This run uses the IHP SG13G2 PDK with a modified .lib file. The gates' delay, capacitance and power values were changed, so the results differ from those of the original IHP SG13G2. The other PDK files (.lef, .gds, wire RC) are unchanged.

File: src/rtl/wb_stage_pkg.sv
// -----------------------------------------------------------------------------
// wb_stage_pkg
// Shared constants for the write-back stage: write-data source select codes,
// load-type codes and the default write-back PC after reset.
// Configuration macro used by this slice: WB_LOAD_EXT_EN (sub-word load
// extension; when undefined, loaded words pass through unmodified).
// -----------------------------------------------------------------------------
package wb_stage_pkg;

  // Value held in the write-back PC register after reset
  localparam logic [31:0] WB_RESET_PC = 32'h0000_3000;

  // Write-data source select
  localparam logic [1:0] WDSEL_ALU  = 2'b00;
  localparam logic [1:0] WDSEL_MEM  = 2'b01;
  localparam logic [1:0] WDSEL_PC8  = 2'b10;
  localparam logic [1:0] WDSEL_ZERO = 2'b11;

  // Load type; codes above LD_LH behave as a full-word load
  localparam logic [2:0] LD_LW  = 3'b000;
  localparam logic [2:0] LD_LBU = 3'b001;
  localparam logic [2:0] LD_LB  = 3'b010;
  localparam logic [2:0] LD_LHU = 3'b011;
  localparam logic [2:0] LD_LH  = 3'b100;

endpackage

File: src/rtl/wb_stage_load_ext.sv
// -----------------------------------------------------------------------------
// load_ext
// Combinational sub-word load extractor. Selects a byte or halfword from the
// raw memory word using the byte offset and sign- or zero-extends it.
// Only instantiated when WB_LOAD_EXT_EN is defined.
// Ports:
//   i_word   [31:0] raw data-memory word
//   i_offset [1:0]  byte offset of the load address
//   i_type   [2:0]  load type code (see wb_stage_pkg)
//   o_data   [31:0] extended load data
// -----------------------------------------------------------------------------
module load_ext
  import wb_stage_pkg::*;
(
  input  logic [31:0] i_word,
  input  logic [1:0]  i_offset,
  input  logic [2:0]  i_type,
  output logic [31:0] o_data
);

  logic [7:0]  w_byte;
  logic [15:0] w_half;

  // Byte and halfword lane selection from the load offset
  always_comb begin
    w_byte = 8'h00;
    w_half = 16'h0000;
    case (i_offset)
      2'd0:    w_byte = i_word[7:0];
      2'd1:    w_byte = i_word[15:8];
      2'd2:    w_byte = i_word[23:16];
      2'd3:    w_byte = i_word[31:24];
      default: w_byte = 8'h00;
    endcase
    // Halfword lane depends on offset bit 1 only; bit 0 is ignored
    if (i_offset[1]) begin
      w_half = i_word[31:16];
    end else begin
      w_half = i_word[15:0];
    end
  end

  // Extension by load type; unknown codes fall back to a full word
  always_comb begin
    o_data = i_word;
    case (i_type)
      LD_LBU:  o_data = {24'h00_0000, w_byte};
      LD_LB:   o_data = {{24{w_byte[7]}}, w_byte};
      LD_LHU:  o_data = {16'h0000, w_half};
      LD_LH:   o_data = {{16{w_half[15]}}, w_half};
      default: o_data = i_word;
    endcase
  end

endmodule

File: src/rtl/wb_stage.sv
// -----------------------------------------------------------------------------
// wb_stage
// Pipeline write-back stage register plus GPR write-data mux.
// Captures the MEM-stage fields each cycle (1-cycle latency) with priority
// reset > flush > stall > load, and presents the GPR write port.
// Configuration: define WB_LOAD_EXT_EN to enable sub-word load extension;
// otherwise memory write data is the raw memory word for every load type.
// Ports:
//   clk, reset (sync, active-high), stall, flush
//   m_valid, m_regwrite, m_wa[4:0], m_wdsel[1:0], m_pc[31:0], m_alu[31:0],
//   m_memrd[31:0], m_ldtype[2:0], m_addr_lo[1:0]  -- MEM-stage inputs
//   grf_we, grf_wa[4:0], grf_wd[31:0], grf_wpc[31:0] -- GPR write port
//   w_valid -- W stage holds a real instruction
// -----------------------------------------------------------------------------
module wb_stage
  import wb_stage_pkg::*;
#(
  parameter logic [31:0] RESET_PC = WB_RESET_PC
) (
  input  logic        clk,
  input  logic        reset,
  input  logic        stall,
  input  logic        flush,
  input  logic        m_valid,
  input  logic        m_regwrite,
  input  logic [4:0]  m_wa,
  input  logic [1:0]  m_wdsel,
  input  logic [31:0] m_pc,
  input  logic [31:0] m_alu,
  input  logic [31:0] m_memrd,
  input  logic [2:0]  m_ldtype,
  input  logic [1:0]  m_addr_lo,
  output logic        grf_we,
  output logic [4:0]  grf_wa,
  output logic [31:0] grf_wd,
  output logic [31:0] grf_wpc,
  output logic        w_valid
);

  logic        r_valid;
  logic        r_regwrite;
  logic [4:0]  r_wa;
  logic [1:0]  r_wdsel;
  logic [31:0] r_pc;
  logic [31:0] r_alu;
  logic [31:0] r_memrd;
  logic [2:0]  r_ldtype;
  logic [1:0]  r_addr_lo;
  logic [31:0] w_mem_data;

  // W-stage pipeline register: reset > flush > stall > load
  always_ff @(posedge clk) begin
    if (reset) begin
      r_valid    <= 1'b0;
      r_regwrite <= 1'b0;
      r_wa       <= 5'd0;
      r_wdsel    <= 2'b00;
      r_pc       <= RESET_PC;
      r_alu      <= 32'h0000_0000;
      r_memrd    <= 32'h0000_0000;
      r_ldtype   <= 3'b000;
      r_addr_lo  <= 2'b00;
    end else if (flush) begin
      // Bubble: only the fields that can cause a GPR write are cleared;
      // the PC is kept so the stage still reports a meaningful address.
      r_valid    <= 1'b0;
      r_regwrite <= 1'b0;
      r_wa       <= 5'd0;
    end else if (!stall) begin
      r_valid    <= m_valid;
      r_regwrite <= m_regwrite;
      r_wa       <= m_wa;
      r_wdsel    <= m_wdsel;
      r_pc       <= m_pc;
      r_alu      <= m_alu;
      r_memrd    <= m_memrd;
      r_ldtype   <= m_ldtype;
      r_addr_lo  <= m_addr_lo;
    end
  end

`ifdef WB_LOAD_EXT_EN
  load_ext u_load_ext (
    .i_word   (r_memrd),
    .i_offset (r_addr_lo),
    .i_type   (r_ldtype),
    .o_data   (w_mem_data)
  );
`else
  // Without extension the raw word is written; load type and offset are
  // still captured so the stage state is identical in both builds.
  logic w_unused_ld;
  assign w_unused_ld = ^{r_ldtype, r_addr_lo};
  assign w_mem_data  = r_memrd;
`endif

  // GPR write-data source mux, fed only from registered fields
  always_comb begin
    grf_wd = 32'h0000_0000;
    case (r_wdsel)
      WDSEL_ALU:  grf_wd = r_alu;
      WDSEL_MEM:  grf_wd = w_mem_data;
      WDSEL_PC8:  grf_wd = r_pc + 32'd8;   // wraps mod 2^32
      WDSEL_ZERO: grf_wd = 32'h0000_0000;
      default:    grf_wd = 32'h0000_0000;
    endcase
  end

  // Writes to register 0 are suppressed here so the GPR file need not care
  assign grf_we  = r_valid & r_regwrite & (r_wa != 5'd0);
  assign grf_wa  = r_wa;
  assign grf_wpc = r_pc;
  assign w_valid = r_valid;

endmodule

File: config.mk
export PLATFORM = ihp-sg13g2
export DESIGN_NAME = wb_stage
export DESIGN_NICKNAME = d
export VERILOG_FILES = /design/src/rtl/wb_stage_pkg.sv /design/src/rtl/wb_stage_load_ext.sv /design/src/rtl/wb_stage.sv
export SDC_FILE = /design/constraint.sdc
export NUM_CORES = 1
export LEC_CHECK = 0
export ABC_AREA = 1
export BUFFER_PORTS_ARGS = -buffer_cell sg13g2_buf_1
export CAP_MARGIN = 30
export CORE_ASPECT_RATIO = 0.75
export CORE_MARGIN = 22
export CORE_UTILIZATION = 56
export CTS_CLUSTER_DIAMETER = 30
export DETAILED_ROUTE_END_ITERATION = 8
export GPL_TIMING_DRIVEN = 0
export LIB_FILES = /design/modified/sg13g2_stdcell_typ_1p20V_25C.lib
export MAX_ROUTING_LAYER = Metal4
export PLACE_DENSITY_LB_ADDON = 0.3
export SYNTH_ARGS = -nofsm -noshare
export SYNTH_HDL_FRONTEND = slang
export SYNTH_SLANG_ARGS = --single-unit
File: constraint.sdc
create_clock -name clk -period 7.1 [get_ports clk]
set_clock_uncertainty 0.05 [all_clocks]
set_input_delay 0.71 -clock clk [delete_from_list [all_inputs] [get_ports clk]]
set_output_delay 0.71 -clock clk [all_outputs]
set_load 0.005 [all_outputs]
File: ihp-sg13g2_excerpts/config.mk
# From ihp-sg13g2/config.mk (excerpt)
# The design's config.mk overrides what is set with ?=.
export DONT_USE_CELLS += \
sg13g2_lgcp_1 \
sg13g2_sighold \
sg13g2_slgcp_1 \
sg13g2_dfrbp_2
export IO_PLACER_V ?= Metal2
export IO_PLACER_H ?= Metal3
export CORE_MARGIN ?= 17.5
export PLACE_DENSITY ?= 0.65
export MIN_ROUTING_LAYER    ?= Metal2
export MAX_ROUTING_LAYER    ?= Metal5
File: ihp-sg13g2_excerpts/tech.lef
# From ihp-sg13g2/lef/sg13g2_tech.lef (excerpt)
LAYER Metal1
  TYPE ROUTING ;
  DIRECTION HORIZONTAL ;
  PITCH 0.42 ;
  WIDTH 0.16 ;
END Metal1
LAYER Metal2
  TYPE ROUTING ;
  DIRECTION VERTICAL ;
  PITCH 0.48 ;
  WIDTH 0.20 ;
END Metal2
LAYER Metal3
  TYPE ROUTING ;
  DIRECTION HORIZONTAL ;
  PITCH 0.42 ;
  WIDTH 0.20 ;
END Metal3
LAYER Metal4
  TYPE ROUTING ;
  DIRECTION VERTICAL ;
  PITCH 0.48 ;
  WIDTH 0.20 ;
END Metal4
LAYER Metal5
  TYPE ROUTING ;
  DIRECTION HORIZONTAL ;
  PITCH 0.42 ;
  WIDTH 0.20 ;
END Metal5
# From ihp-sg13g2/lef/sg13g2_stdcell.lef (excerpt)
SITE CoreSite
  CLASS CORE ;
  SIZE 0.48 BY 3.78 ;
END CoreSite
File: ihp-sg13g2_excerpts/setRC.tcl
# From ihp-sg13g2/setRC.tcl (excerpt)
# kohm/um and pF/um, for estimates until the routed wires are extracted.
set_layer_rc -layer Metal2 -resistance 2.53519E-03 -capacitance 1.69121E-04
set_layer_rc -layer Metal3 -resistance 1.54329E-03 -capacitance 1.82832E-04
set_layer_rc -layer Metal4 -resistance 6.31424E-04 -capacitance 1.66454E-04
set_layer_rc -layer Metal5 -resistance 6.84051E-04 -capacitance 8.57431E-05
set_wire_rc -signal -resistance 2.07259E-03 -capacitance 1.73072E-04
set_wire_rc -clock -resistance 2.48603E-03 -capacitance 1.44812E-04
File: ihp-sg13g2_excerpts/modified/cells.lib
/* modified .lib: these are not the original PDK's values */
/* Excerpt of the modified library that the flow read. It holds, for a selection of cell families,
   the type with the most instances after synthesis of run 1. Some cells of the worst setup path
   after synthesis of run 1 are included. Delay tables are given for some arcs of that path, cut to
   the rows and columns near its slews and loads. The other tables are samples, cut to their first
   index points. Everything else is left out. */
/* /design/modified/sg13g2_stdcell_typ_1p20V_25C.lib (modified) */
library (sg13g2_stdcell_typ_1p20V_25C) {
  delay_model : table_lookup;
  capacitive_load_unit (1,pf);
  leakage_power_unit : "1pW";
  time_unit : "1ns";
  voltage_unit : "1V";
  nom_voltage : 1.2;
  power_lut_template (POWER_7x7ds1) {
    variable_1 : input_transition_time;
    variable_2 : total_output_net_capacitance;
  }
  lu_table_template (TIMING_DELAY_7x7ds1) {
    variable_1 : input_net_transition;
    variable_2 : total_output_net_capacitance;
  }
  power_lut_template (passive_POWER_7x1ds1) {
    variable_1 : input_transition_time;
  }
  cell (sg13g2_a21oi_1) {
    area : 9.072;
    cell_leakage_power : 222.085;
    pin (Y) {
      direction : "output";
      function : "!((A1*A2)+B1)";
      timing () {
        related_pin : "A1";
        timing_sense : negative_unate;
        timing_type : combinational;
        cell_rise (TIMING_DELAY_7x7ds1) {
          index_1 ("0.0186, 0.0966, 0.174");
          index_2 ("0.001, 0.0234");
          values ( \
            "0.0417501, 0.159046", \
            "0.0646565, 0.187934", \
            "0.0771956, 0.212222" \
          );
        }
      }
      internal_power () {
        related_pin : "B1";
        rise_power (POWER_7x7ds1) {
          index_1 ("0.0186, 0.0966, 0.174");
          index_2 ("0.001, 0.0234");
          values ( \
            "0.00330717, 0.00396702", \
            "0.00321951, 0.00360002", \
            "0.00344661, 0.00348712" \
          );
        }
      }
    }
    pin (A1) {
      direction : "input";
      capacitance : 0.00283308;
      rise_capacitance : 0.00280676;
      fall_capacitance : 0.0028594;
    }
    pin (A2) {
      direction : "input";
      capacitance : 0.00286652;
      rise_capacitance : 0.00291007;
      fall_capacitance : 0.00282297;
    }
    pin (B1) {
      direction : "input";
      capacitance : 0.00270559;
      rise_capacitance : 0.00277187;
      fall_capacitance : 0.00263932;
    }
  }
  cell (sg13g2_buf_1) {
    area : 7.2576;
    cell_leakage_power : 211.809;
    pin (X) {
      direction : "output";
      function : "A";
      timing () {
        related_pin : "A";
        timing_sense : positive_unate;
        timing_type : combinational;
        cell_rise (TIMING_DELAY_7x7ds1) {
          index_1 ("0.0186, 0.0966");
          index_2 ("0.001, 0.0234");
          values ( \
            "0.0442338, 0.10263", \
            "0.0738471, 0.132813" \
          );
        }
      }
    }
    pin (A) {
      direction : "input";
      capacitance : 0.0027387;
      rise_capacitance : 0.0027742;
      fall_capacitance : 0.0027032;
    }
  }
  cell (sg13g2_dfrbpq_1) {
    area : 48.9888;
    cell_leakage_power : 515.621;
    pin (Q) {
      direction : "output";
      function : "IQ";
      timing () {
        related_pin : "CLK";
        timing_sense : non_unate;
        timing_type : rising_edge;
        cell_rise (TIMING_DELAY_7x7ds1) {
          index_1 ("0.0186, 0.0966");
          index_2 ("0.0234, 0.039");
          values ( \
            "0.330118, 0.394659", \
            "0.386956, 0.45167" \
          );
        }
      }
    }
    pin (CLK) {
      direction : "input";
      capacitance : 0.0034898;
      rise_capacitance : 0.00374138;
      fall_capacitance : 0.00319628;
      internal_power () {
        rise_power (passive_POWER_7x1ds1) {
          index_1 ("0.0186, 0.0966, 0.174");
          values ( \
            "0.0128143, 0.0123662, 0.0123968" \
          );
        }
      }
    }
    pin (D) {
      direction : "input";
      capacitance : 0.00178872;
      rise_capacitance : 0.00177601;
      fall_capacitance : 0.00180145;
    }
    pin (RESET_B) {
      direction : "input";
      capacitance : 0.00640919;
      rise_capacitance : 0.0064217;
      fall_capacitance : 0.00639876;
    }
    ff (IQ,IQN) {
      clear : "RESET_B'";
      clocked_on : "CLK";
      next_state : "D";
    }
  }
  cell (sg13g2_inv_1) {
    area : 5.4432;
    cell_leakage_power : 84.4243;
    pin (Y) {
      direction : "output";
      function : "!(A)";
      timing () {
        related_pin : "A";
        timing_sense : negative_unate;
        timing_type : combinational;
        cell_fall (TIMING_DELAY_7x7ds1) {
          index_1 ("0.0186, 0.0966, 0.174");
          index_2 ("0.001, 0.0234, 0.039");
          values ( \
            "0.0284338, 0.103172, 0.152449", \
            "0.0567484, 0.168525, 0.222339", \
            "0.0720817, 0.21721, 0.280526" \
          );
        }
      }
    }
    pin (A) {
      direction : "input";
      capacitance : 0.00321154;
      rise_capacitance : 0.0032695;
      fall_capacitance : 0.0031536;
    }
  }
  cell (sg13g2_nand2_1) {
    area : 7.2576;
    cell_leakage_power : 137.305;
    pin (Y) {
      direction : "output";
      function : "!(A*B)";
    }
    pin (A) {
      direction : "input";
      capacitance : 0.00303023;
      rise_capacitance : 0.00307402;
      fall_capacitance : 0.00298643;
    }
    pin (B) {
      direction : "input";
      capacitance : 0.00312703;
      rise_capacitance : 0.00325083;
      fall_capacitance : 0.00300321;
    }
  }
  cell (sg13g2_nand2_2) {
    area : 10.8864;
    pin (Y) {
      direction : "output";
      function : "!(A*B)";
      timing () {
        related_pin : "A";
        timing_sense : negative_unate;
        timing_type : combinational;
        cell_fall (TIMING_DELAY_7x7ds1) {
          index_1 ("0.0966, 0.174, 0.3294");
          index_2 ("0.001, 0.0468, 0.078");
          values ( \
            "0.0622902, 0.217453, 0.303604", \
            "0.077388, 0.263479, 0.354916", \
            "0.0977094, 0.335894, 0.442784" \
          );
        }
      }
    }
    pin (A) {
      direction : "input";
      capacitance : 0.0058712;
      rise_capacitance : 0.00596843;
      fall_capacitance : 0.00577398;
    }
    pin (B) {
      direction : "input";
      capacitance : 0.00599879;
      rise_capacitance : 0.00624993;
      fall_capacitance : 0.00574765;
    }
  }
  cell (sg13g2_nand2b_1) {
    area : 9.072;
    pin (Y) {
      direction : "output";
      function : "!(!A_N*B)";
      timing () {
        related_pin : "B";
        timing_sense : negative_unate;
        timing_type : combinational;
        cell_rise (TIMING_DELAY_7x7ds1) {
          index_1 ("0.0966, 0.174");
          index_2 ("0.001, 0.0234");
          values ( \
            "0.0669942, 0.1713", \
            "0.0847017, 0.215653" \
          );
        }
      }
    }
    pin (A_N) {
      direction : "input";
      capacitance : 0.00235429;
      rise_capacitance : 0.00238571;
      fall_capacitance : 0.00232287;
    }
    pin (B) {
      direction : "input";
      capacitance : 0.00317664;
      rise_capacitance : 0.0033009;
      fall_capacitance : 0.00305239;
    }
  }
  cell (sg13g2_nand3_1) {
    area : 9.072;
    pin (Y) {
      direction : "output";
      function : "!(A*B*C)";
      timing () {
        related_pin : "A";
        timing_sense : negative_unate;
        timing_type : combinational;
        cell_fall (TIMING_DELAY_7x7ds1) {
          index_1 ("0.0966, 0.174, 0.3294");
          index_2 ("0.001, 0.0234, 0.039");
          values ( \
            "0.0888584, 0.277864, 0.397663", \
            "0.10961, 0.322981, 0.445151", \
            "0.138427, 0.398345, 0.532639" \
          );
        }
      }
    }
    pin (A) {
      direction : "input";
      capacitance : 0.00302376;
      rise_capacitance : 0.00306153;
      fall_capacitance : 0.00298599;
    }
    pin (B) {
      direction : "input";
      capacitance : 0.00315996;
      rise_capacitance : 0.00327066;
      fall_capacitance : 0.00304927;
    }
    pin (C) {
      direction : "input";
      capacitance : 0.00312813;
      rise_capacitance : 0.00325526;
      fall_capacitance : 0.00300099;
    }
  }
  cell (sg13g2_nor2_1) {
    area : 7.2576;
    cell_leakage_power : 133.507;
    pin (Y) {
      direction : "output";
      function : "!(A+B)";
      timing () {
        related_pin : "B";
        timing_sense : negative_unate;
        timing_type : combinational;
        cell_fall (TIMING_DELAY_7x7ds1) {
          index_1 ("0.0186, 0.0966, 0.174");
          index_2 ("0.001, 0.0234, 0.039");
          values ( \
            "0.0225969, 0.0759528, 0.111457", \
            "0.0444924, 0.123374, 0.161907", \
            "0.0561799, 0.158782, 0.204134" \
          );
        }
      }
    }
    pin (A) {
      direction : "input";
      capacitance : 0.00407451;
      rise_capacitance : 0.00403632;
      fall_capacitance : 0.0041127;
    }
    pin (B) {
      direction : "input";
      capacitance : 0.00391154;
      rise_capacitance : 0.00401031;
      fall_capacitance : 0.00381276;
    }
  }
  cell (sg13g2_nor2b_1) {
    area : 9.072;
    pin (Y) {
      direction : "output";
      function : "!(A+!B_N)";
      timing () {
        related_pin : "A";
        timing_sense : negative_unate;
        timing_type : combinational;
        cell_rise (TIMING_DELAY_7x7ds1) {
          index_1 ("0.0186, 0.0966");
          index_2 ("0.001, 0.0234");
          values ( \
            "0.0363817, 0.173131", \
            "0.0600017, 0.209461" \
          );
        }
      }
    }
    pin (A) {
      direction : "input";
      capacitance : 0.00391746;
      rise_capacitance : 0.00401649;
      fall_capacitance : 0.00381844;
    }
    pin (B_N) {
      direction : "input";
      capacitance : 0.00303635;
      rise_capacitance : 0.00307681;
      fall_capacitance : 0.00299589;
    }
  }
  cell (sg13g2_o21ai_1) {
    area : 9.072;
    cell_leakage_power : 229.218;
    pin (Y) {
      direction : "output";
      function : "!((A1+A2)*B1)";
      timing () {
        related_pin : "A1";
        timing_sense : negative_unate;
        timing_type : combinational;
        cell_rise (TIMING_DELAY_7x7ds1) {
          index_1 ("0.0186, 0.0966, 0.174");
          index_2 ("0.001, 0.0234");
          values ( \
            "0.0761993, 0.254935", \
            "0.108697, 0.291876", \
            "0.129828, 0.323492" \
          );
        }
      }
      internal_power () {
        related_pin : "B1";
        rise_power (POWER_7x7ds1) {
          index_1 ("0.0186, 0.0966, 0.174");
          index_2 ("0.001, 0.0234");
          values ( \
            "0.00157079, 0.00204713", \
            "0.00142854, 0.00182821", \
            "0.00156606, 0.00169404" \
          );
        }
      }
    }
    pin (A1) {
      direction : "input";
      capacitance : 0.00360756;
      rise_capacitance : 0.00370667;
      fall_capacitance : 0.00350844;
    }
    pin (A2) {
      direction : "input";
      capacitance : 0.00357444;
      rise_capacitance : 0.00377447;
      fall_capacitance : 0.00337442;
    }
    pin (B1) {
      direction : "input";
      capacitance : 0.0034343;
      rise_capacitance : 0.00353059;
      fall_capacitance : 0.00333801;
    }
  }
  cell (sg13g2_tiehi) {
    area : 7.2576;
    cell_leakage_power : 85.3572;
    pin (L_HI) {
      direction : "output";
      function : "1";
    }
  }
  cell (sg13g2_xnor2_1) {
    area : 14.5152;
    cell_leakage_power : 325.261;
    pin (Y) {
      direction : "output";
      function : "!(A^B)";
      timing () {
        related_pin : "A";
        timing_sense : non_unate;
        timing_type : combinational;
        cell_rise (TIMING_DELAY_7x7ds1) {
          index_1 ("0.0186, 0.0966, 0.174");
          index_2 ("0.001, 0.0234");
          values ( \
            "0.0505884, 0.173366", \
            "0.0762022, 0.203282", \
            "0.0921139, 0.229121" \
          );
        }
      }
    }
    pin (A) {
      direction : "input";
      capacitance : 0.00640884;
      rise_capacitance : 0.00644668;
      fall_capacitance : 0.006371;
    }
    pin (B) {
      direction : "input";
      capacitance : 0.00580067;
      rise_capacitance : 0.00582496;
      fall_capacitance : 0.00577639;
    }
  }
}
(results with the modified .lib)
# Cells and area after synthesis of run 1, for the excerpt's cell types
# synth_cell_usage
lib_cell	count	total_area_um2
inv_1	159	865.5
o21ai_1	118	1070.5
a21oi_1	114	1034.2
dfrbpq_1	105	5143.8
buf_1	39	283.0
nor2_1	34	246.8
nand2_1	15	108.9
nor2b_1	6	54.4
nand3_1	5	45.4
xnor2_1	2	29.0
nand2_2	2	21.8
nand2b_1	1	9.1
tiehi	1	7.3
types not in the excerpt (8)	58	700.0
all cells	659	9619.6

# Slew, load and delay along the worst setup path after synthesis of run 1
# OpenSTA, ideal clock, no wires.
# synth_launch
path_kind	flip-flop to output port
launch_clk_at_ns	0.0000
# synth_path_arcs
lib_cell	arc	edge_in_out	input_transition_ns	fanout	output_load_pF	cell_delay_ns
dfrbpq_1	CLK->Q	rise->rise	0.0000	6	0.0252	0.3241
nand2_2	A->Y	rise->fall	0.1646	4	0.0174	0.1409
nor3_2	C->Y	fall->rise	0.1100	4	0.0142	0.1382
nand4_1	A->Y	rise->fall	0.1387	3	0.0142	0.2660
nor3_2	C->Y	fall->rise	0.2549	5	0.0173	0.1884
nand3_1	A->Y	rise->fall	0.1773	3	0.0142	0.2366
nor3_2	C->Y	fall->rise	0.2033	4	0.0142	0.1603
nand3_1	A->Y	rise->fall	0.1516	3	0.0148	0.2310
nor3_2	C->Y	fall->rise	0.2038	7	0.0257	0.2219
nand2_2	A->Y	rise->fall	0.2190	3	0.0126	0.1344
nand2b_1	B->Y	fall->rise	0.1036	1	0.0040	0.0829
nor2_1	B->Y	rise->fall	0.0609	1	0.0038	0.0429
nor2b_1	A->Y	fall->rise	0.0285	1	0.0033	0.0534
inv_1	A->Y	rise->fall	0.0493	1	0.0050	0.0555
# synth_path_end
t_arrival_ns	2.2765
required_time_ns	6.3400
path_slack_ns	4.0635

(results with the modified .lib)
==> metrics.csv, run 1 <==
metric,value,unit
drc,0,
arrival,3.38,ns
fin_nets,1114,
grt_pass1_wl,39.2,mm
die_w,195,µm
violations,fanout limit,
fin_setup_tns,0,ns
cts_sinks,105,
wl_per_cell,25.8,µm
yosysSeqAreaShare,0.535,
p_switching,0.306,mW
p_int,1.36,mW
drv_fanout,1,
fin_cells,1005,
seq_power_share,0.600,
dr.pass1.iters,4,
powerDensity,131,nW/µm²
place_area,12000,µm²
tritoncts,built,
synth.top_cell.area_share,0.535,
core_area,16600,µm²
slew_viol_final,0,
post-route-period-util,0.583,
syn-mean-instance-area,14.6,µm²
power_frac_comb,0.080,
port_buffers,179,
ir_drop,4950,µV
netlist_top_cells_area,"dfrbpq_1 53%, o21ai_1 11%, a21oi_1 11%",
power.total,1.66,mW
cap_violations,0,
setup_viol,0,
register_area,5140,µm²
root_buffer,buf_8,
synth_top_cell_by_area,dfrbpq_1,
synthCells,659,
drt_iter0_markers,284,
crit_path_start_kind,flip-flop,
rsz0062_at_grt,false,
clk_pin_slew,0.03,ns
slowest_stage,dfrbpq_1,
grt_overflow,0,
worstPathMaxFanout,7,
grtUsageTotal,0.161,
area_growth,32.5,%
row_count,29,
cp_cell_sequence,nand2_2 > nor3_2 > nand4_1 > nor3_2 > nand3_1 > nor3_2 > nand3_1 > nor3_2 > nand2_2 > nand2b_1 > nor2_1 > nor2b_1 > inv_1 > buf_1,
swShare,0.184,
dp_hpwl,21.3,mm
vias,5346,
ys_types,21,
power_frac_clock,0.320,
antenna_found_initial,0,
cts_setup_buffers,0,
ctsHoldBuffers,0,
max-slew-margin-rel,0.847,
start_util,0.580,
period_minus_slack,4.14,ns
drt_wl_total,26.0,mm
final_util,0.769,
multi_input_area,3300,µm²
fmax,241,MHz
tapCellCount,0,
fp.dieH,158,µm
hold_violations,0,
clk_latency,0.28,ns
hp-class,reg -> reg,
nFillCells,778,
cts_resized,0,
slowest_delay,0.41,ns
power_leakage,457,nW
crit_path_frequent_cell,nor3_2,
n_antenna_cell,0,
yosys_register_bits,105,
required,6.34,ns
io_pins,185,
synth_area,9620,µm²
first_global_vias,5571,
drive_above_1_share,0.0239,
cp-end-kind,output pin,
criticalPathCategory,reg -> out,
ant_nets,0,
dp.cells,981,
cts_buffer_depth,2,
cts_max_level,4,
gp_congestion,0.729,
outcome,"finished, violations left",
tightest_slew,0.384,ns
final_cell_area,12700,µm²
yosysWarningCount,1,
viasPerCell,5.32,
grt_max_degree,17,
dieArea,30800,µm²
numCtsBuffers,17,
[power groups by stage]
stage	combinational [mW]	clock [mW]	sequential, mW
CTS	0.132	0.535	0.997
global route	0.149	0.557	1.00
floorplan	0.0705	0	0.998
detailed placement	0.130	0	1.00
finish	0.133	0.533	0.998
global placement	0.120	0	1.00
[registers in the layout, indices dropped and copies added, names as in the netlist]
register and flops:
grf_wa 5, grf_wpc 32, r_alu 32, r_memrd 32, r_regwrite 1, r_wdsel 2, w_valid 1
[cell usage after synthesis]
cell,instances
nor2_1,34
nor3_2,4
xnor2_1,2
nor3_1,20
a221oi_1,19
nand2_2,2
nand2b_1,1
inv_1,159
nand3_1,5
nand4_1,3
nor2b_1,6
a22oi_1,9
nor4_1,1
dfrbpq_1,105
buf_1,39
buf_8,1
nand2_1,15
a21oi_1,114
a21o_1,1
o21ai_1,118
tiehi,1
[layout by cell type (no fill, tap or decap), types with 16 or more instances in the layout]
cell type,n
nor3_1,20
o21ai_1,118
inv_1,166
dfrbpq_1,105
a21oi_1,114
tiehi,105
buf_16,16
buf_1,257
nor2_1,34
a221oi_1,19
[routing by layer]
| metal | vias to the layer above | global-route usage | wire [µm] |
|---|---|---|---|
| Metal4 | 0 | 0 | 580 |
| Metal5 | - | - | 0 |
| Metal1 | 2834 | - | - |
| Metal2 | 2393 | 0.275 | 13100 |
| Metal3 | 119 | 0.196 | 12300 |
[cell families after synthesis]
group / Yosys count / share of synthesized area
AO/OA/AOI/OAI: 261 / 0.259
XOR/XNOR: 2 / 0.00302
buffers and inverters: 199 / 0.122
flip-flops: 105 / 0.535
other: 1 / 0.000754
AND/OR/NAND/NOR: 91 / 0.0807
[path summary, 6_finish.rpt]
check | start | endpoint | slack (ns) | cells past startpoint
worst max register to register | grf_wpc[3]$_SDFFE_PP0P_ | grf_wpc[3]$_SDFFE_PP0P_ | 6.22 | 2
worst min-delay path | r_regwrite$_SDFFE_PP0N_ | r_regwrite$_SDFFE_PP0N_ | 0.38 | 2
worst max-delay path | grf_wpc[3]$_SDFFE_PP0P_ | grf_wd[27] | 2.96 | 14
worst min register to register | r_regwrite$_SDFFE_PP0N_ | r_regwrite$_SDFFE_PP0N_ | 0.38 | 2
[per-stage QoR]
| stage | setup slack (ns) | hold WS [ns] |
|---|---|---|
| floorplan | 4.06 | 0.336 |
| global placement | 3.42 | 0.352 |
| detailed placement | 3.35 | 0.367 |
| CTS | 3.01 | 0.380 |
| global route | 2.65 | 0.414 |
| finish | 2.96 | 0.379 |
[worst max-delay path, delay by kind of cell (launching register included)]
family | cells | cell delay [ns]
simple gates | 12 | 2.55
buf+inv | 2 | 0.12
flops | 1 | 0.41
[final cells by class]
class / instances / area share
flip-flops and latches: 105 / 0.404
clock inverters: 7 / 0.00299
inverters: 159 / 0.0679
repair buffers: 218 / 0.124
clock buffers: 17 / 0.0588
plain buffers: 40 / 0.0241
multi-input cells: 354 / 0.259
tie cells: 105 / 0.0598
(Power assumes the default switching activity.)
==> run 2, diff against run 1 <==
--- a/config.mk
+++ b/config.mk
@@ -10,7 +10,7 @@
 export CAP_MARGIN = 30
 export CORE_ASPECT_RATIO = 0.75
 export CORE_MARGIN = 22
-export CORE_UTILIZATION = 56
+export CORE_UTILIZATION = 47
 export CTS_CLUSTER_DIAMETER = 30
 export DETAILED_ROUTE_END_ITERATION = 8
 export GPL_TIMING_DRIVEN = 0
==> constraint.sdc (replaced) <==
create_clock -name clk -period 3.4 [get_ports clk]
set_clock_uncertainty 0.05 [all_clocks]
set_input_delay 0.34 -clock clk [delete_from_list [all_inputs] [get_ports clk]]
set_output_delay 0.34 -clock clk [all_outputs]
set_load 0.005 [all_outputs]
(results with the modified .lib)
==> run 2 against run 1 <==
Global-route usage down 1.9 points; largest power group unchanged; the run still ends with fanout limit unresolved; core utilization down 12 points; setup slack worse by 2.8 ns.
==> metrics.csv, run 2 (synthesis gave the netlist of run 1 again) <==
metric,value,unit,change
grt_busiest_layer,Metal2,,
wl_per_cell,26.3,µm,+1.7%
worstHoldStart,m_pc[18],,
numCtsBuffers,17,,unchanged
cts_max_level,4,,unchanged
arrival,2.84,ns,-0.54 ns
row_count,32,,+10%
gp_congestion,0.697,,-4.5%
drc,0,,unchanged
fp.dieH,168,µm,+6.6%
grtUsageTotal,0.142,,-0.0188
n_antenna_cell,0,,unchanged
criticalPathCategory,reg -> out,,
crit_path_start_kind,flip-flop,,
dieArea,35100,µm²,+14%
mostFrequentLayoutCells,"271 x buf_1, 165 x inv_1, 118 x o21ai_1",,
start_util,0.482,,-0.0988
core_area,20000,µm²,+21%
drt_iter0_markers,323,,+14%
pre_cts_slack,-0.133,ns,-3.48 ns
ir_drop,2920,µV,-41%
required,3.01,ns,-3.33 ns
powerDensity,269,nW/µm²,+110%
tapCellCount,0,,unchanged
grtUsagemetal2,0.246,,-0.0295
ff2ff_path_depth,2,,unchanged
cts_sinks,105,,unchanged
setup_viol,0,,unchanged
cp-end-kind,output pin,,
layout_commonest_cell,buf_1,,
r2r_setup_slack,2.60,ns,-3.62 ns
dp.cells,981,,unchanged
cap_violations,0,,unchanged
metal3_usage,0.171,,-0.0253
min_to,grf_wpc[18]$_SDFFE_PP0P_,,
rr_startpoint,grf_wpc[12]$_SDFFE_PP1P_,,
hp-class,in -> reg,,
drive_above_1_share,0.0303,,+0.00645
drt_wl_total,26.9,mm,+3.4%
grt_overflow,0,,unchanged
grt_max_degree,17,,unchanged
violations,fanout limit,,
tightest_slew,0.400,ns,+0.0160 ns
max-slew-margin-rel,0.840,,-0.00639
outcome,"finished, violations left",,
drv_fanout,1,,unchanged
tritoncts,built,,
clk_pin_slew,0.03,ns,about the same
final_util,0.645,,-0.124
place_area,12000,µm²,unchanged
ant_nets,0,,unchanged
ctsHoldBuffers,0,,unchanged
worstPathMaxFanout,6,,-1
slew_viol_final,0,,unchanged
fin_ws,0.168,ns,-2.79 ns
die_w,209,µm,+7.1%
viasPerCell,5.24,,-1.4%
fin_nets,1131,,+1.5%
hold_violations,0,,unchanged
post-route-period-util,0.951,,
first_global_vias,5475,,-1.7%
root_buffer,buf_8,,
power.total,3.47,mW,+110%
power_leakage,743,nW,+63%
fin_cells,1022,,+1.7%
min_path_cells,3,,+1
final_cell_area,12900,µm²,+1.1%
use_metal4,0.00178,,+0.00178
dp_hpwl,22.0,mm,+3.6%
antenna_found_initial,0,,unchanged
r2r-end,grf_wpc[12]$_SDFFE_PP1P_,,
cts_buffer_depth,2,,unchanged
clk_latency,0.28,ns,about the same
port_buffers,179,,unchanged
dr.pass1.iters,5,,+1
grt_pass1_wl,39.9,mm,+1.6%
vias,5360,,+0.26%
period_minus_slack,3.23,ns,
area_growth,33.9,%,
io_pins,185,,unchanged
fmax,309,MHz,
run 2: how the worst max path moves through the flow:
stage / startpoint / endpoint / slack, ns / cells after the start
finish: grf_wpc[3]$_SDFFE_PP0P_ / grf_wd[27] / 0.17 / 18
global route: grf_wpc[3]$_SDFFE_PP0P_ / grf_wd[27] / -0.03 / 18
CTS: grf_wpc[3]$_SDFFE_PP0P_ / grf_wd[27] / 0.006 / 18
detailed placement: grf_wpc[3]$_SDFFE_PP0P_ / grf_wd[29] / -0.13 / 13
global placement: grf_wpc[3]$_SDFFE_PP0P_ / grf_wd[29] / -0.06 / 13
floorplan: grf_wpc[3]$_SDFFE_PP0P_ / grf_wd[27] / 0.73 / 13
run 2: per-stage QoR:
step | hold WS [ns] | TNS, ns
global route | 0.161 | -0.0357
detailed placement | 0.363 | -0.507
floorplan | 0.336 | 0
finish | 0.184 | 0
global placement | 0.357 | -0.203
CTS | 0.161 | 0
run 2: cell type report:
class / instances / area, µm²
tie cells: 105 / 762
clock inverters: 7 / 38.1
flip-flops and latches: 105 / 5150
fillers: 1098 / 7090
clock buffers: 17 / 749
repair buffers: 235 / 1710
multi-input cells: 354 / 3300
inverters: 159 / 867
plain buffers: 40 / 307
run 2: routing by layer:
layer / wire length [µm] / share of wire / vias up
Metal1: - / - / 2865
Metal3: 12700 / 0.47 / 111
Metal4: 668 / 0.025 / 0
Metal2: 13500 / 0.50 / 2384
Metal5: 0 / 0 / -
run 2: power breakdown:
part           internal, mW  switching [mW]
clock                 0.690           0.417
sequential             2.04          0.0408
combinational         0.103           0.175
run 2: worst max-delay path, stage by stage, from the launching register on:
cell and delay, ns:
dfrbpq_2 0.34, nand2_2 0.15, nor3_2 0.20, nand4_1 0.18, buf_2 0.12, nor3_2 0.17
nand3_1 0.17, buf_2 0.11, nor3_2 0.14, nand3_1 0.22, nor3_2 0.13, buf_2 0.14
buf_1 0.07, nor2_1 0.03, nand2b_1 0.12, nor2_1 0.09, nor2b_1 0.06, inv_1 0.05
buf_1 0.08
run 2: what timing repair did:
item,4_1_cts,5_1_grt
pin swaps,3,6
resized for setup,0,4
endpoints found under the setup margin,8,8
setup buffers,8,9
==> run 3, diff against run 2 <==
--- a/config.mk
+++ b/config.mk
@@ -10,7 +10,7 @@
 export CAP_MARGIN = 30
 export CORE_ASPECT_RATIO = 0.75
 export CORE_MARGIN = 22
-export CORE_UTILIZATION = 47
+export CORE_UTILIZATION = 30
 export CTS_CLUSTER_DIAMETER = 30
 export DETAILED_ROUTE_END_ITERATION = 8
 export GPL_TIMING_DRIVEN = 0
(results with the modified .lib)
==> run 3 against run 2 <==
The run still ends with fanout limit unresolved; flip-flop and latch count is the same; via count shrank 1.4%; critical endpoint is now grf_wd[31]; first-iteration DRC count shrank 31%; count of clock-buffer cells in the layout is the same; clock power is essentially flat; global-route usage shrank 3.5 points; highest routed layer unchanged; largest power group unchanged; maximum frequency grew 2.9%; core utilization shrank 23 points; sequential share of layout area shrank 0.15 points.
==> metrics.csv, run 3 (synthesis gave the netlist of run 1 again) <==
metric,value,unit,change
multi_input_area,3300,µm²,unchanged
nFillCells,2022,,+84%
ir_drop,4180,µV,+43%
hp-class,in -> reg,,
hold_ws,0.175,ns,-0.00872 ns
tightest_slew,0.502,ns,+0.101 ns
cts_sinks,105,,unchanged
ant_nets,0,,unchanged
period_minus_slack,3.14,ns,-0.0910 ns
setup_viol,0,,unchanged
viasPerCell,5.14,,-2.0%
post-route-period-util,0.924,,-0.0268
required,3.01,ns,about the same
grt_busiest_layer,Metal2,,
clk_latency,0.29,ns,about the same
worstPathMaxFanout,6,,unchanged
hold_violations,0,,unchanged
drv_fanout,1,,unchanged
layout_commonest_cell,buf_1,,
arrival,2.75,ns,-0.09 ns
use_metal4,0,,-0.00178
port_buffers,179,,unchanged
wl_metal3,14.5,mm,+15%
dp.cells,981,,unchanged
cts_buffer_depth,2,,unchanged
row_count,40,,+25%
register_area,5150,µm²,about the same
antenna_found_initial,0,,unchanged
cts_max_level,4,,unchanged
violations,fanout limit,,
root_buffer,buf_8,,
n_antenna_cell,0,,unchanged
power_leakage,1750,nW,+140%
drt-metal2-wl,13.8,mm,+1.6%
drt_wl_total,28.8,mm,+7.1%
fmax,318,MHz,+2.9%
tritoncts,built,,
max-slew-margin-rel,0.800,,-0.0404
drt_iter0_markers,223,,-31%
io_pins,185,,unchanged
area_growth,34.3,%,
vias,5284,,-1.4%
powerDensity,271,nW/µm²,+0.46%
grt_overflow,0,,unchanged
fin_nets,1137,,+0.53%
clk_pin_slew,0.03,ns,about the same
drc,0,,unchanged
grt_max_degree,17,,unchanged
tapCellCount,0,,unchanged
grtUsagemetal2,0.173,,-0.0730
outcome,"finished, violations left",,
core_area,31200,µm²,+56%
metal4_wirelength,522,µm,-22%
dr.pass1.iters,4,,-1
drive_above_1_share,0.0302,,-0.000177
wl_per_cell,28.0,µm,+6.5%
grt_pass1_wl,42.0,mm,+5.3%
cp-end-kind,output pin,,
slew_viol_final,0,,unchanged
criticalPathCategory,reg -> out,,
first_global_vias,5692,,+4.0%
fp.dieH,199,µm,+19%
start_util,0.308,,-0.173
ctsHoldBuffers,0,,unchanged
gp_congestion,0.704,,+1.1%
crit_path_start_kind,flip-flop,,
metal3_usage,0.141,,-0.0297
cap_violations,0,,unchanged
fin_cells,1028,,+0.59%
die_w,251,µm,+20%
dp_hpwl,23.5,mm,+6.4%
mostFrequentLayoutCells,"276 x buf_1, 165 x inv_1, 118 x o21ai_1",,
numCtsBuffers,17,,unchanged
grtUsageTotal,0.108,,-0.0347
dieArea,49900,µm²,+42%
-- run 3: cell types whose count changed in the layout (fill, tap and decap cells not counted), sizes merged --
cell | previous run | this run
buf | 292 | 298
-- run 3: area by class of cell --
class | count | share of cell area
tie cells | 105 | 0.0590
flip-flops and latches | 105 | 0.398
plain buffers | 40 | 0.0237
inverters | 159 | 0.0671
clock buffers | 17 | 0.0580
clock inverters | 7 | 0.00295
repair buffers | 241 | 0.136
multi-input cells | 354 | 0.255
-- run 3: worst max-delay path, stage by stage, from the launching register on --
cell	delay [ns]
dfrbpq_2	0.32
nand2_2	0.13
nor3_2	0.17
nand4_1	0.15
buf_2	0.11
nor3_2	0.15
nand3_1	0.13
buf_2	0.11
nor3_2	0.16
nand3_1	0.15
buf_2	0.11
nor3_2	0.16
buf_2	0.12
nand3_1	0.16
a21oi_1	0.10
a21oi_1	0.07
inv_1	0.06
buf_1	0.08
-- run 3: worst paths after layout --
kind / from / endpoint / slack (ns) / depth (start not counted)
hold / removal: m_memrd[28] / r_memrd[28]$_SDFFE_PP0P_ / 0.18 / 3
setup / recovery: grf_wpc[3]$_SDFFE_PP0P_ / grf_wd[31] / 0.26 / 17
setup reg to reg: grf_wpc[12]$_SDFFE_PP1P_ / grf_wpc[12]$_SDFFE_PP1P_ / 2.55 / 2
hold reg to reg: r_regwrite$_SDFFE_PP0N_ / r_regwrite$_SDFFE_PP0N_ / 0.37 / 2
-- run 3: report_power, final --
part	internal, mW	switching (mW)
clock network	0.691	0.442
registers	2.04	0.0411
logic	0.103	0.176
-- run 3: metal layers --
metal	part of all wire	vias up
Metal2	0.48	2331
Metal5	0	-
Metal3	0.50	74
Metal1	-	2879
Metal4	0.018	0
-- run 3: per-stage QoR --
stage	setup WS, ns	util	cell area [µm²]	total power [mW]	setup TNS [ns]
after global routing	-0.0255	0.414	12900	3.61	-0.0471
after floorplan	0.733	-	10400	2.23	0
after global placement	-0.117	0.374	11700	2.36	-0.244
final	0.259	0.414	12900	3.50	0
after detailed placement	-0.214	0.383	12000	2.38	-0.714
after CTS	0.0370	0.411	12800	3.52	0
-- run 3: repair_timing --
action / 4_1_cts / 5_1_grt
setup endpoints to repair: 8 / 8
setup buffers: 9 / 14
gates resized for setup: 0 / 3
pin swaps: 4 / 6
